`src/rtl/frame_sequencer_if.sv`:
```
// Frame sequencer control/handshake bundle: run/step/config inputs, the phase
// start/done handshake, and frame status outputs.
interface frame_sequencer_if #(
   parameter int CNT_W  = 20,
   parameter int FCNT_W = 16
);
   logic              run;
   logic              step;
   logic [CNT_W-1:0]  cfg_period;
   logic              cfg_valid;
   logic              cfg_ready;
   logic [2:0]        phase_start;
   logic [2:0]        phase_done;
   logic              frame_tick;
   logic              busy;
   logic              overrun;
   logic [FCNT_W-1:0] frame_count;

   modport master (
      output run, step, cfg_period, cfg_valid, phase_done,
      input  cfg_ready, phase_start, frame_tick, busy, overrun, frame_count
   );

   modport slave (
      input  run, step, cfg_period, cfg_valid, phase_done,
      output cfg_ready, phase_start, frame_tick, busy, overrun, frame_count
   );
endinterface

```
`src/rtl/frame_sequencer.sv`:
```
// Game frame controller: a tick prescaler that launches an input/update/draw
// phase sequence per tick via start/done handshakes, with pause, step and overrun.
module frame_sequencer #(
   parameter int               CNT_W          = 20,
   parameter logic [CNT_W-1:0] DEFAULT_PERIOD = 20'h7A120,
   parameter int               FCNT_W         = 16
) (
   input  logic                 CLK,
   input  logic                 reset,
   frame_sequencer_if.slave     bus,
   output logic [2:0]           state_dbg
);

   typedef enum logic [2:0] {
      ST_IDLE = 3'd0,
      ST_WAIT = 3'd1,
      ST_PH0  = 3'd2,
      ST_PH1  = 3'd3,
      ST_PH2  = 3'd4
   } state_t;

   localparam logic [CNT_W-1:0]  MIN_PERIOD = 2;
   localparam logic [CNT_W-1:0]  ONE_C      = 1;
   localparam logic [FCNT_W-1:0] ONE_F      = 1;
   localparam logic [CNT_W-1:0]  RST_PERIOD =
      (DEFAULT_PERIOD < MIN_PERIOD) ? MIN_PERIOD : DEFAULT_PERIOD;

   state_t             state_q, state_d;
   logic               first_q;
   logic [CNT_W-1:0]   cnt_q;
   logic [CNT_W-1:0]   period_q;
   logic               tick_q;
   logic               overrun_q;
   logic [FCNT_W-1:0]  fcnt_q;
   logic               tc;
   logic               busy;
   logic               cfg_ready;
   logic               cfg_accept;
   logic               frame_done;
   logic [2:0]         start;

   assign tc         = bus.run && (cnt_q == period_q);
   assign busy       = (state_q == ST_PH0) || (state_q == ST_PH1) || (state_q == ST_PH2);
   // Config handshake: a word transfers on any edge where cfg_valid and cfg_ready
   // are both high; cfg_ready is only offered while idle and paused.
   assign cfg_ready  = (state_q == ST_IDLE) && !bus.run;
   assign cfg_accept = bus.cfg_valid && cfg_ready;

   always_comb begin
      state_d    = state_q;
      frame_done = 1'b0;
      start      = 3'b000;
      case (state_q)
         ST_IDLE: begin
            if (bus.run)       state_d = ST_WAIT;
            else if (bus.step) state_d = ST_PH0;
         end
         ST_WAIT: begin
            if (!bus.run) state_d = ST_IDLE;
            else if (tc)  state_d = ST_PH0;
         end
         // Done during the start cycle is ignored, so a level-style done left
         // high from the previous phase cannot skip this one.
         ST_PH0: begin
            start[0] = first_q;
            if (!first_q && bus.phase_done[0]) state_d = ST_PH1;
         end
         ST_PH1: begin
            start[1] = first_q;
            if (!first_q && bus.phase_done[1]) state_d = ST_PH2;
         end
         ST_PH2: begin
            start[2] = first_q;
            if (!first_q && bus.phase_done[2]) begin
               frame_done = 1'b1;
               state_d    = bus.run ? ST_WAIT : ST_IDLE;
            end
         end
         default: state_d = ST_IDLE;
      endcase
   end

   always_ff @(posedge CLK) begin
      if (!reset) begin
         state_q   <= ST_IDLE;
         first_q   <= 1'b0;
         cnt_q     <= '0;
         period_q  <= RST_PERIOD;
         tick_q    <= 1'b0;
         overrun_q <= 1'b0;
         fcnt_q    <= '0;
      end else begin
         state_q <= state_d;
         first_q <= (state_d != state_q);
         tick_q  <= tc;
         if (cfg_accept || !bus.run || tc) cnt_q <= '0;
         else                              cnt_q <= cnt_q + ONE_C;
         if (cfg_accept)
            period_q <= (bus.cfg_period < MIN_PERIOD) ? MIN_PERIOD : bus.cfg_period;
         // A tick landing on a busy cycle (including the final done edge) is dropped.
         if (cfg_accept)     overrun_q <= 1'b0;
         else if (tc && busy) overrun_q <= 1'b1;
         if (frame_done) fcnt_q <= fcnt_q + ONE_F;
      end
   end

   assign bus.cfg_ready   = cfg_ready;
   assign bus.phase_start = start;
   assign bus.frame_tick  = tick_q;
   assign bus.busy        = busy;
   assign bus.overrun     = overrun_q;
   assign bus.frame_count = fcnt_q;
   assign state_dbg       = state_q;

endmodule

```
`src/flat_wrapper.sv`:
```
// flat-port wrapper written by rule: the top's interface ports become plain ports
module frame_sequencer_flat 
#(
   parameter int               CNT_W          = 20,
   parameter logic [CNT_W-1:0] DEFAULT_PERIOD = 20'h7A120,
   parameter int               FCNT_W         = 16
)
  (CLK, reset, state_dbg, bus_run, bus_step, bus_cfg_period, bus_cfg_valid, bus_phase_done, bus_cfg_ready, bus_phase_start, bus_frame_tick, bus_busy, bus_overrun, bus_frame_count);
  frame_sequencer_if #(.CNT_W(CNT_W), .FCNT_W(FCNT_W)) bus_i ();
  input  logic CLK;
  input  logic reset;
  output logic [2:0] state_dbg;
  input wire logic [$bits(bus_i.run)-1:0] bus_run;
  input wire logic [$bits(bus_i.step)-1:0] bus_step;
  input wire logic [$bits(bus_i.cfg_period)-1:0] bus_cfg_period;
  input wire logic [$bits(bus_i.cfg_valid)-1:0] bus_cfg_valid;
  input wire logic [$bits(bus_i.phase_done)-1:0] bus_phase_done;
  output wire logic [$bits(bus_i.cfg_ready)-1:0] bus_cfg_ready;
  output wire logic [$bits(bus_i.phase_start)-1:0] bus_phase_start;
  output wire logic [$bits(bus_i.frame_tick)-1:0] bus_frame_tick;
  output wire logic [$bits(bus_i.busy)-1:0] bus_busy;
  output wire logic [$bits(bus_i.overrun)-1:0] bus_overrun;
  output wire logic [$bits(bus_i.frame_count)-1:0] bus_frame_count;
  assign bus_i.run = bus_run;
  assign bus_i.step = bus_step;
  assign bus_i.cfg_period = bus_cfg_period;
  assign bus_i.cfg_valid = bus_cfg_valid;
  assign bus_i.phase_done = bus_phase_done;
  assign bus_cfg_ready = bus_i.cfg_ready;
  assign bus_phase_start = bus_i.phase_start;
  assign bus_frame_tick = bus_i.frame_tick;
  assign bus_busy = bus_i.busy;
  assign bus_overrun = bus_i.overrun;
  assign bus_frame_count = bus_i.frame_count;
  frame_sequencer #(.CNT_W(CNT_W), .DEFAULT_PERIOD(DEFAULT_PERIOD), .FCNT_W(FCNT_W)) u_core (.CLK(CLK), .reset(reset), .bus(bus_i), .state_dbg(state_dbg));
endmodule
```
`config.mk`:
```
export PLATFORM = ihp-sg13g2
export DESIGN_NAME = frame_sequencer_flat
export DESIGN_NICKNAME = d
export VERILOG_FILES = /design/src/rtl/frame_sequencer_if.sv /design/src/rtl/frame_sequencer.sv /design/src/flat_wrapper.sv
export SDC_FILE = /design/constraint.sdc
export NUM_CORES = 1
export LEC_CHECK = 0
export BUFFER_PORTS_ARGS = -buffer_cell sg13g2_buf_2
export CORE_MARGIN = 30
export CORE_UTILIZATION = 36
export DETAILED_ROUTE_END_ITERATION = 10
export SLEW_MARGIN = 10
export SYNTH_ARGS = -nofsm -noshare
export SYNTH_HDL_FRONTEND = slang
export SYNTH_SLANG_ARGS = --single-unit
```
`constraint.sdc`:
```
create_clock -name CLK -period 1.2 [get_ports CLK]
set_input_delay 0.24 -clock CLK [delete_from_list [all_inputs] [get_ports CLK]]
set_output_delay 0.24 -clock CLK [all_outputs]
set_load 0.01 [all_outputs]
```
After elaboration in Yosys (flattened, before gate mapping)
Cells that the tools add are included.
{"block": "word_totals", "reg_bits": 62, "inputBits": 28, "output_inout_bits": 26, "elab_cells": 48}
{"block": "classes", "n_addsub": 2, "n_lt_le_gt_ge": 1, "n_eq_ne": 6, "mux": 15, "n_bitwise": 1, "n_reduce_logical": 16}
{"cell": "2-to-1 mux 3 bit", "count": 7}
{"cell": "adder 20 x 1 -> 20 bit, second input constant", "count": 1}
{"cell": "== test 20 bit", "count": 1}
{"cell": "< comparator 20 x 2 -> 1 bit, second input constant", "count": 1}
{"cell": "2-to-1 mux 20 bit", "count": 1}
{"cell": "adder 16 x 1 -> 16 bit, second input constant", "count": 1}
{"cell": "one-hot mux 3 bit (5 select lines)", "count": 1}
{"cell": "logical AND 1 bit", "count": 7}
{"cell": "== test 3 x 2 -> 1 bit, second input constant", "count": 2}
{"cell": "2-to-1 mux 1 bit", "count": 6}
{"cell": "logical OR 1 bit", "count": 4}
{"cell": "OR reduction 2 bit", "count": 2}
{"cell": "== test 3 x 1 -> 1 bit, second input constant", "count": 1}
{"cell": "== test 3 bit, second input constant", "count": 1}
{"cell": "zero test 3 bit", "count": 1}
{"cell": "!= test 3 bit", "count": 1}
{"cell": "zero test 1 bit", "count": 2}
{"cell": "NOT 1 bit", "count": 1}

Longest topological paths before layout
Gate-level depths: netlist of the first run.
{"block": "logic_depth", "ltp_word": 6, "mapped_depth": 7, "mapped_depth_nobuf": 5}

Least setup slack after synthesis of the first run
Ideal clock, no wire load.
{"block": "synth_timing", "kind": "register to register", "startpoint": "register u_core.state_q[1] (netlist: u_core.state_dbg[1])", "endpoint": "register u_core.fcnt_q[15] (netlist: u_core.bus.frame_count[15])", "setup_time_ns": 0.126, "arrival_time_ns": 1.149, "required_time_ns": 1.074, "slack_ns": -0.075, "path_stages_with_launch": 8, "n_path_buf": 2, "synth_period_minus_slack_ns": 1.275, "cell_sequence": "dfrbpq_1 -> or2_1 -> buf_4 -> nor4_2 -> nand4_1 -> buf_4 -> or3_1 -> a21oi_1"}
{"block": "synth_via", "elab_chain_len": 2}
{"element": "start, declared", "line": "frame_sequencer.sv:28", "rtl": "state_t state_q, state_d;"}
{"element": "start signal, assigned", "line": "frame_sequencer.sv:93", "rtl": "state_q <= state_d;"}
{"element": "== test 3 bit", "line": "frame_sequencer.sv:53", "rtl": "case (state_q)"}
{"element": "2-to-1 mux 1 bit", "line": "frame_sequencer.sv:53"}
{"element": "end signal, assigned", "line": "frame_sequencer.sv:103", "rtl": "if (frame_done) fcnt_q <= fcnt_q + ONE_F;"}
{"element": "end, declared", "line": "frame_sequencer.sv:34", "rtl": "logic [FCNT_W-1:0] fcnt_q;"}
No other way between the ends.
A chain may end at the register's enable or synchronous reset.

Worst setup path after layout of the first run
{"block": "layout_timing", "startpoint": "register u_core.state_q[1] (netlist: u_core.state_dbg[1])", "endpoint": "output bus_phase_start[0]"}
{"block": "layout_via", "elab_chain_len": 2}
{"element": "== test 3 x 2 -> 1 bit", "line": "frame_sequencer.sv:53"}
{"element": "2-to-1 mux 1 bit", "line": "frame_sequencer.sv:53"}
{"element": "end, declared", "line": "flat_wrapper.sv:19", "rtl": "output wire logic [$bits(bus_i.phase_start)-1:0] bus_phase_start;"}
No other way between the ends.

==> reports/summary.txt, run 1 <==
CP Cell Sequence: buf_1 > buf_8 > nor2b_2 > and3_1 > buf_2
Std-Cell Core Area: 15800 µm²
Total GRT Usage: 5.05%
1st-pass router iterations: 4
CP required: 0.96 ns
Worst EP arrival: 1.03 ns
Port bufs: 53
Worst r2r src: u_core.state_dbg[1]
Total CTS buffers: 17
R2R setup slack: -0.06 ns
Sw Share: 16.9%
Setup crit start: u_core.state_dbg[1]
Crit end category: output pin
Vias per Instance: 5.15
CTS Buffer Depth: 2
Achievable Freq: 786 MHz
Total power: 4.99 mW
Largest cells by area after synthesis: dfrbpq_1 (52%), xor2_1 (9.2%), nand2_1 (6.1%)
Power Internal: 4.14 mW
CP Max Fanout: 7
DRC Markers: 0
# Taps: 0
RSZ-0062 raised after global routing: yes
CP Class: flop to output pin
Clock network power share: 35.0%
Synth Instances: 343
VDD IR max: 6.68 mV
Sequential area share after synthesis: 52.2%
Metal3 GRT Util: 7.02%
Area post-placement: 7340 µm²
Fin crit share: 106%
Dpl hpwl: 10000 µm
Die ar.: 35000 µm²
PwrDens: 607 nW/µm²
Crit path time final: 1.27 ns
Initial antenna violation count: 0
Startpoint types: flop
N_diodes: 0
Ys Warns: 1
Slew Limit Fails: 0
Worst stage delay on the critical path: 0.19 ns
Flops & latches, synth: 62
H-tree depth: 4
Grt peak-use layer: Metal2
Fin cells: 578
Max-fanout violation count: 1
GRT overflow: 0
Hold Path Class: input port to flop
Logic pwr share: 7.5%
First-pass GRT wire length: 19600 µm
Yosys cell types: 29
Sequential power share: 57.5%
Worst-skew pair later-pin latency: 0.33 ns
Share of layout cells above drive strength 1: 24.0%
Fin area: 8220 µm²
Wire per inst: 22.1 µm
Die Span Y: 187 µm
Antenna Violating Nets Remaining: 0
CTS tree: built
Area grow syn2layout: 41.3%
CTS root buffer: buf_4
Starting Density: 36.8%
Metal4 Resource Use GR: 0.155%
Slew margin rel.: 91.3%
P_sw: 0.845 mW
Fillcell total: 929
Most common flop cell mapped by yosys: dfrbpq_1
Routed vias: 2979
Clock transition at path regs: 0.03 ns
# nets final: 594
Final setup viols: 30
Register area: 3050 µm²
Status: complete, but fails checks
Pin count of the biggest net entering global routing: 17
Synth area leader: dfrbpq_1
Vias in the first global route: 3029
Synth Cell Area: 5820 µm²
CP bufs+invs: 3
LEAKAGE: 514 nW
# clock sinks: 62
Max cap viols: 0
Starting DRT DRC Count: 113
DRT Wirelength: 12800 µm
Area occupied by multi-input gates: 2750 µm²
GPL Wtd Cong: 0.498
Failing checks: fanout limit, setup timing
Chip width: 187 µm
Synth top area share: 52.2%
Top Ports: 54
Worst setup margin: -0.0727 ns
# rows: 33
Placed cells: 528
Top delay family on crit path: simple AND/OR/NAND/NOR gates
Final Hold Fails: 0
Least-Margin Pin Slew: 0.219 ns
Hold path startpoint: bus_cfg_period[7]
Slowest cell on the critical path: dfrbpq_2
Clk_skew: 0.00615 ns
Global Route Metal2 Usage: 13.8%
Syn Area/Cell: 17.0 µm²
==> worst min-delay path, cell delays in order <==
cell,delay [ns]
buf_2,0.06
nand2_1,0.03
a21oi_1,0.05
==> Yosys cell counts (3+ instances only) <==
cell,number
a21oi_1,22
inv_1,11
nand2b_1,5
nand2_1,49
and4_1,5
xor2_1,37
nor4_1,9
nand4_1,16
nor4_2,3
buf_1,8
nand3_1,17
and3_1,3
xnor2_1,10
dfrbpq_1,62
o21ai_1,15
nand3b_1,3
nor2_1,40
a22oi_1,3
and2_1,5
or3_1,8
==> power groups by stage <==
stage	Clock, mW	Combinational, mW	Sequential, mW
floorplan	0	0.164	2.89
global placement	0	0.307	2.89
detailed placement	0	0.312	2.90
CTS	1.78	0.343	2.87
global route	1.87	0.412	2.87
finish	1.74	0.374	2.87
==> cell families after synthesis <==
kind of cell | share of synthesized area, %
flip-flops | 52.2
AO/OA/AOI/OAI | 6.58
other | 0.125
AND/OR/NAND/NOR | 26.7
XOR/XNOR | 11.7
buffers and inverters | 2.68
==> per-layer routing <==
layer / vias up / part of all wire (%) / wire length [µm]
Metal3: 57 / 38 / 4890
Metal5: - / 0 / 0
Metal4: 0 / 2.5 / 317
Metal1: 1628 / - / -
Metal2: 1294 / 59 / 7550
==> registers in the layout, indices dropped and copies added (netlist names) <==
register	flops
u_core.bus.frame_count	16
u_core.bus.frame_tick	1
u_core.bus.overrun	1
u_core.cnt_q	20
u_core.first_q	1
u_core.period_q	20
u_core.state_dbg	3
==> through the flow <==
stage	TNS, ns	worst slack, ns	hold WS (ns)	utilization [%]
4_1_cts	-0.429	-0.0682	0.0713	50.6
2_1_floorplan	-0.302	-0.0575	0.286	-
3_3_place_gp	-1.51	-0.0671	0.299	46.4
6_report	-0.589	-0.0727	0.0855	52.0
5_1_grt	-3.60	-0.164	0.0622	52.0
3_5_place_dp	-1.50	-0.0796	0.309	46.4
==> repair_timing <==
item	CTS	global route
setup buffers	10	9
pin swaps	20	38
endpoints found under the setup margin	30	55
hold buffers	0	0
resized for setup	16	39
==> cells in the final DEF, fill, tap and decap left out, drive strengths merged <==
cell type	count
tiehi	62
a21oi	22
a221oi	1
nor3	3
nor2b	2
and4	5
o21ai	15
nor2	40
nand2	49
nand4	16
xnor2	10
dfrbpq	62
and2	5
a22oi	3
and3	3
nand3	17
buf	183
xor2	37
or2	2
nor4	12
nand3b	3
or3	8
inv	13
nand2b	5
==> area by class of cell <==
cell class                      count  area share, %
Clock inverter                      2          0.132
Timing Repair Buffer              154           17.2
Multi-Input combinational cell    258           33.4
Clock buffer                       29           5.83
Sequential cell                    62           37.2
Tie cell                           62           5.47
Inverter                           11          0.728
==> path summary, 6_finish.rpt <==
kind	end	cells after the start
hold reg to reg	u_core.period_q[12]	2
setup / recovery	bus_phase_start[0]	5
setup reg to reg	u_core.bus.frame_count[9]	8
hold / removal	u_core.period_q[7]	3
Note: power is estimated with default switching activity, not from simulation.
==> run 2: changes to the inputs <==
--- a/config.mk
+++ b/config.mk
@@ -8,6 +8,7 @@
 export BUFFER_PORTS_ARGS = -buffer_cell sg13g2_buf_2
 export CORE_MARGIN = 30
 export CORE_UTILIZATION = 36
+export CTS_BUF_LIST = sg13g2_buf_4 sg13g2_buf_8
 export DETAILED_ROUTE_END_ITERATION = 10
 export SLEW_MARGIN = 10
 export SYNTH_ARGS = -nofsm -noshare
==> run 2 against run 1 <==
Die area unchanged. First-iteration DRC count fell by 25%. The run still ends with fanout limit, setup timing unresolved. Via count is 0.40% higher. Clock power fell by 4%. Final cell count fell by 0.17%. Combinational power hardly changed. Sequential share of layout area about the same. Critical path depth is 3 higher. Global-route usage hardly changed. Sequential cell count unchanged.
==> reports/summary.txt, run 2 (synthesis results as in run 1) <==
Die ar.: 35000 µm²
# rows: 33
Hold Crit Depth: 3
Most frequent cells in the layout: buf_1 (74), buf_2 (65), tiehi (62), dfrbpq_1 (54), nand2_1 (47)
VDD IR max: 6.72 mV
CTS Buffer Depth: 2
Crit path time final: 1.28 ns
Initial antenna violation count: 0
Total GRT Usage: 5.07%
Setup TNS Final: -0.705 ns
Max cap viols: 0
Wire per inst: 22.0 µm
Vias per Instance: 5.18
Dpl hpwl: 10000 µm
RSZ-0062 raised after global routing: yes
Hold Path Class: input port to flop
Pin count of the biggest net entering global routing: 17
Die Span Y: 187 µm
Slew Limit Fails: 0
Final setup viols: 30
GRT overflow: 0
GPL Wtd Cong: 0.498
Total power: 4.92 mW
Routed vias: 2991
Fin crit share: 107%
Antenna Violating Nets Remaining: 0
Area grow syn2layout: 41.0%
Metal4 WL post-DR: 317 µm
# clock sinks: 62
CP Class: flop to flop
Final Hold Fails: 0
Startpoint types: flop
Starting DRT DRC Count: 85
Std-Cell Core Area: 15800 µm²
Achievable Freq: 779 MHz
Clk_skew: 0.00689 ns
Max-fanout violation count: 1
First-pass GRT wire length: 19700 µm
Crit end category: flop
Status: complete, but fails checks
CP required: 1.42 ns
LEAKAGE: 517 nW
DRC Markers: 0
Worst-case reg-to-reg path depth: 8
Worst-skew pair later-pin latency: 0.33 ns
1st-pass router iterations: 4
# nets final: 593
Chip width: 187 µm
CP Max Fanout: 3
Failing checks: fanout limit, setup timing
DRT Wirelength: 12700 µm
Vias in the first global route: 3026
Port bufs: 53
Total CTS buffers: 17
Metal3 routed WL: 4900 µm
Slew margin rel.: 91.2%
Top Ports: 54
Worst EP arrival: 1.50 ns
Most common cell after layout, fill and taps aside: buf_1
# Taps: 0
PwrDens: 599 nW/µm²
N_diodes: 0
CTS root buffer: buf_4
Starting Density: 36.8%
WL Metal2: 7460 µm
Worst setup margin: -0.0837 ns
Final hold slack: 0.0847 ns
CTS tree: built
Least-Margin Pin Slew: 0.219 ns
H-tree depth: 4
Clock transition at path regs: 0.03 ns
Share of layout cells above drive strength 1: 23.7%
[run 2: changes by cell type in the layout (fill, tap and decap cells not counted)]
cell,previous run,this run
buf_2,68,65
dfrbpq_2,9,8
buf_8,25,26
inv_1,13,25
buf_1,85,74
a21oi_2,1,2
a21oi_1,21,20
dfrbpq_1,53,54
[run 2: area by class of cell]
| class | count | area (µm²) |
|---|---|---|
| fill | 920 | 7600 |
| tie | 62 | 450 |
| timing repair buffer | 153 | 1420 |
| inverter | 11 | 59.9 |
| multi-input combinational | 258 | 2750 |
| clock buffer | 17 | 392 |
| sequential | 62 | 3050 |
| clock inverter | 14 | 76.2 |
[run 2: per-stage QoR]
stage / worst slack [ns] / utilization (%) / instance area (µm²) / std cells
global placement: -0.0671 / 46.4 / 7340 / 528
CTS: -0.0581 / 50.5 / 7980 / 569
detailed placement: -0.0796 / 46.4 / 7340 / 528
global route: -0.150 / 51.9 / 8200 / 577
finish: -0.0837 / 51.9 / 8200 / 577
floorplan: -0.0575 / - / 6260 / 404
[run 2: repair_timing]
action                                 4_1_cts  5_1_grt
setup buffers                               10        8
gates cloned                                 0        0
endpoints found under the hold margin        0        0
setup endpoints to repair                   31       55
resized for setup                           16       38
hold buffers                                 0        0
pin swaps                                   18       34
[run 2: final timing paths]
check,endpoint,slack [ns],from
hold reg to reg,u_core.period_q[12],0.32,u_core.period_q[12]
hold / removal,u_core.period_q[7],0.08,bus_cfg_period[7]
setup / recovery,u_core.bus.frame_count[9],-0.08,u_core.state_dbg[1]
setup reg to reg,u_core.bus.frame_count[9],-0.08,u_core.state_dbg[1]
[run 2: worst max-delay path: stages (launching register included)]
cell and delay, ns:
dfrbpq_2 0.19, or2_1 0.13, buf_2 0.09, nor4_2 0.18, buf_2 0.14, nand4_1 0.15
buf_1 0.12, o21ai_1 0.09, a21oi_1 0.07
[run 2: per-layer routing]
metal   track usage (%)  vias to the layer above  share of wire, %
Metal5                0                        -             0.032
Metal4            0.155                        2               2.5
Metal3             7.06                       59                39
Metal2             13.8                     1304                59
Metal1                -                     1626                 -
[run 2: report_power, final]
part / internal (mW) / switching [mW] / total, mW
Combinational: 0.177 / 0.198 / 0.376
Clock: 1.04 / 0.634 / 1.67
Sequential: 2.84 / 0.0249 / 2.87
Total: 4.06 / 0.858 / 4.92
==> run 3: changes to the inputs <==
--- a/config.mk
+++ b/config.mk
@@ -10,6 +10,8 @@
 export CORE_UTILIZATION = 36
 export CTS_BUF_LIST = sg13g2_buf_4 sg13g2_buf_8
 export DETAILED_ROUTE_END_ITERATION = 10
+export PLACE_DENSITY_LB_ADDON = 0.12
+export SKIP_CTS_REPAIR_TIMING = 1
 export SLEW_MARGIN = 10
 export SYNTH_ARGS = -nofsm -noshare
 export SYNTH_HDL_FRONTEND = slang
==> run 3 against run 2 <==
The flow still finishes with violations (fanout limit, setup timing). Fmax increased by 1.4%. Critical path type is now flop to output pin. Die area unchanged. Via count decreased by 3.4%.
==> reports/summary.txt, run 3 (synthesis results as in run 1) <==
Crit end category: output pin
Hold Path Class: input port to flop
Failing checks: fanout limit, setup timing
Metal4 Resource Use GR: 0.0646%
Fin crit share: 106%
Die ar.: 35000 µm²
DRT Wirelength: 12500 µm
CP required: 0.96 ns
Vias per Instance: 5.05
Total power: 4.82 mW
1st-pass router iterations: 4
GRT overflow: 0
Max cap viols: 0
Startpoint types: flop
Status: complete, but fails checks
Grt peak-use layer: Metal2
Achievable Freq: 790 MHz
# nets final: 600
Share of layout cells above drive strength 1: 25.2%
Total GRT Usage: 4.78%
Starting Density: 36.8%
Worst-skew pair later-pin latency: 0.33 ns
Clock transition at path regs: 0.03 ns
Area grow syn2layout: 41.5%
Clk_skew: 0.00516 ns
N_diodes: 0
Setup TNS Final: -0.460 ns
Worst setup margin: -0.0662 ns
PwrDens: 586 nW/µm²
Placed cells: 535
Global Route Metal2 Usage: 11.1%
Routed vias: 2890
First-pass GRT wire length: 18300 µm
Slew Limit Fails: 0
Final setup viols: 23
Starting DRT DRC Count: 74
Pin count of the biggest net entering global routing: 17
Worst EP arrival: 1.03 ns
Top Ports: 54
VDD IR max: 8.56 mV
Std-Cell Core Area: 15800 µm²
Total CTS buffers: 17
Max-fanout violation count: 1
CP Max Fanout: 4
CTS tree: built
Initial antenna violation count: 0
Metal3 GRT Util: 8.23%
Fin area: 8230 µm²
Crit path time final: 1.27 ns
# Taps: 0
Area post-placement: 7390 µm²
H-tree depth: 4
Chip width: 187 µm
Wire per inst: 21.8 µm
LEAKAGE: 512 nW
CP Class: flop to output pin
# rows: 33
GPL Wtd Cong: 0.516
Antenna Violating Nets Remaining: 0
RSZ-0062 raised after global routing: yes
DRC Markers: 0
Fin cells: 572
CTS root buffer: buf_4
CTS Buffer Depth: 2
Dpl hpwl: 9970 µm
Final Hold Fails: 0
Vias in the first global route: 2878
# clock sinks: 62
Slew margin rel.: 89.3%
Most frequent cells in the layout: buf_1 (77), buf_2 (66), tiehi (62), dfrbpq_1 (53), nand2_1 (47)
Least-Margin Pin Slew: 0.269 ns
Die Span Y: 187 µm
Most common cell after layout, fill and taps aside: buf_1
Port bufs: 53
==> run 3: worst paths after layout <==
path / slack (ns) / cells past startpoint / end / from
min reg2reg: 0.31 / 2 / u_core.bus.overrun / u_core.bus.overrun
max reg2reg: -0.03 / 8 / u_core.cnt_q[19] / u_core.cnt_q[7]
max: -0.07 / 5 / bus_busy / u_core.state_dbg[1]
min: 0.09 / 3 / u_core.period_q[3] / bus_cfg_period[3]
==> run 3: where the power goes <==
| group | total (mW) | switching [mW] | internal [mW] |
|---|---|---|---|
| clock network | 1.59 | 0.579 | 1.01 |
| logic | 0.371 | 0.195 | 0.175 |
| registers | 2.87 | 0.0224 | 2.84 |
==> run 3: metal layers <==
layer / wire length [µm] / vias to the layer above
Metal4: 169 / 2
Metal5: 6 / -
Metal2: 6640 / 1238
Metal1: - / 1619
Metal3: 5640 / 31
==> run 3: per-stage QoR <==
stage | setup slack [ns] | utilization [%] | hold slack (ns)
floorplan | -0.0575 | - | 0.286
global placement | -0.105 | 46.8 | 0.302
detailed placement | -0.0996 | 46.8 | 0.309
CTS | -0.142 | 49.3 | 0.0725
global route | -0.132 | 52.1 | 0.0715
finish | -0.0662 | 52.1 | 0.0862
==> run 3: final cells by class <==
| cell class | instances | area, µm² |
|---|---|---|
| fillers | 952 | 7580 |
| flip-flops and latches | 62 | 3050 |
| multi-input cells | 258 | 2750 |
| repair buffers | 160 | 1510 |
| tie cells | 62 | 450 |
| clock buffers | 17 | 392 |
| inverters | 11 | 61.7 |
| clock inverters | 2 | 10.9 |
==> run 3: critical path, cell delays in order (launching register included) <==
cell,delay (ns)
dfrbpq_2,0.19
or2_1,0.14
buf_2,0.10
or2_2,0.14
nand2_2,0.05
buf_8,0.08
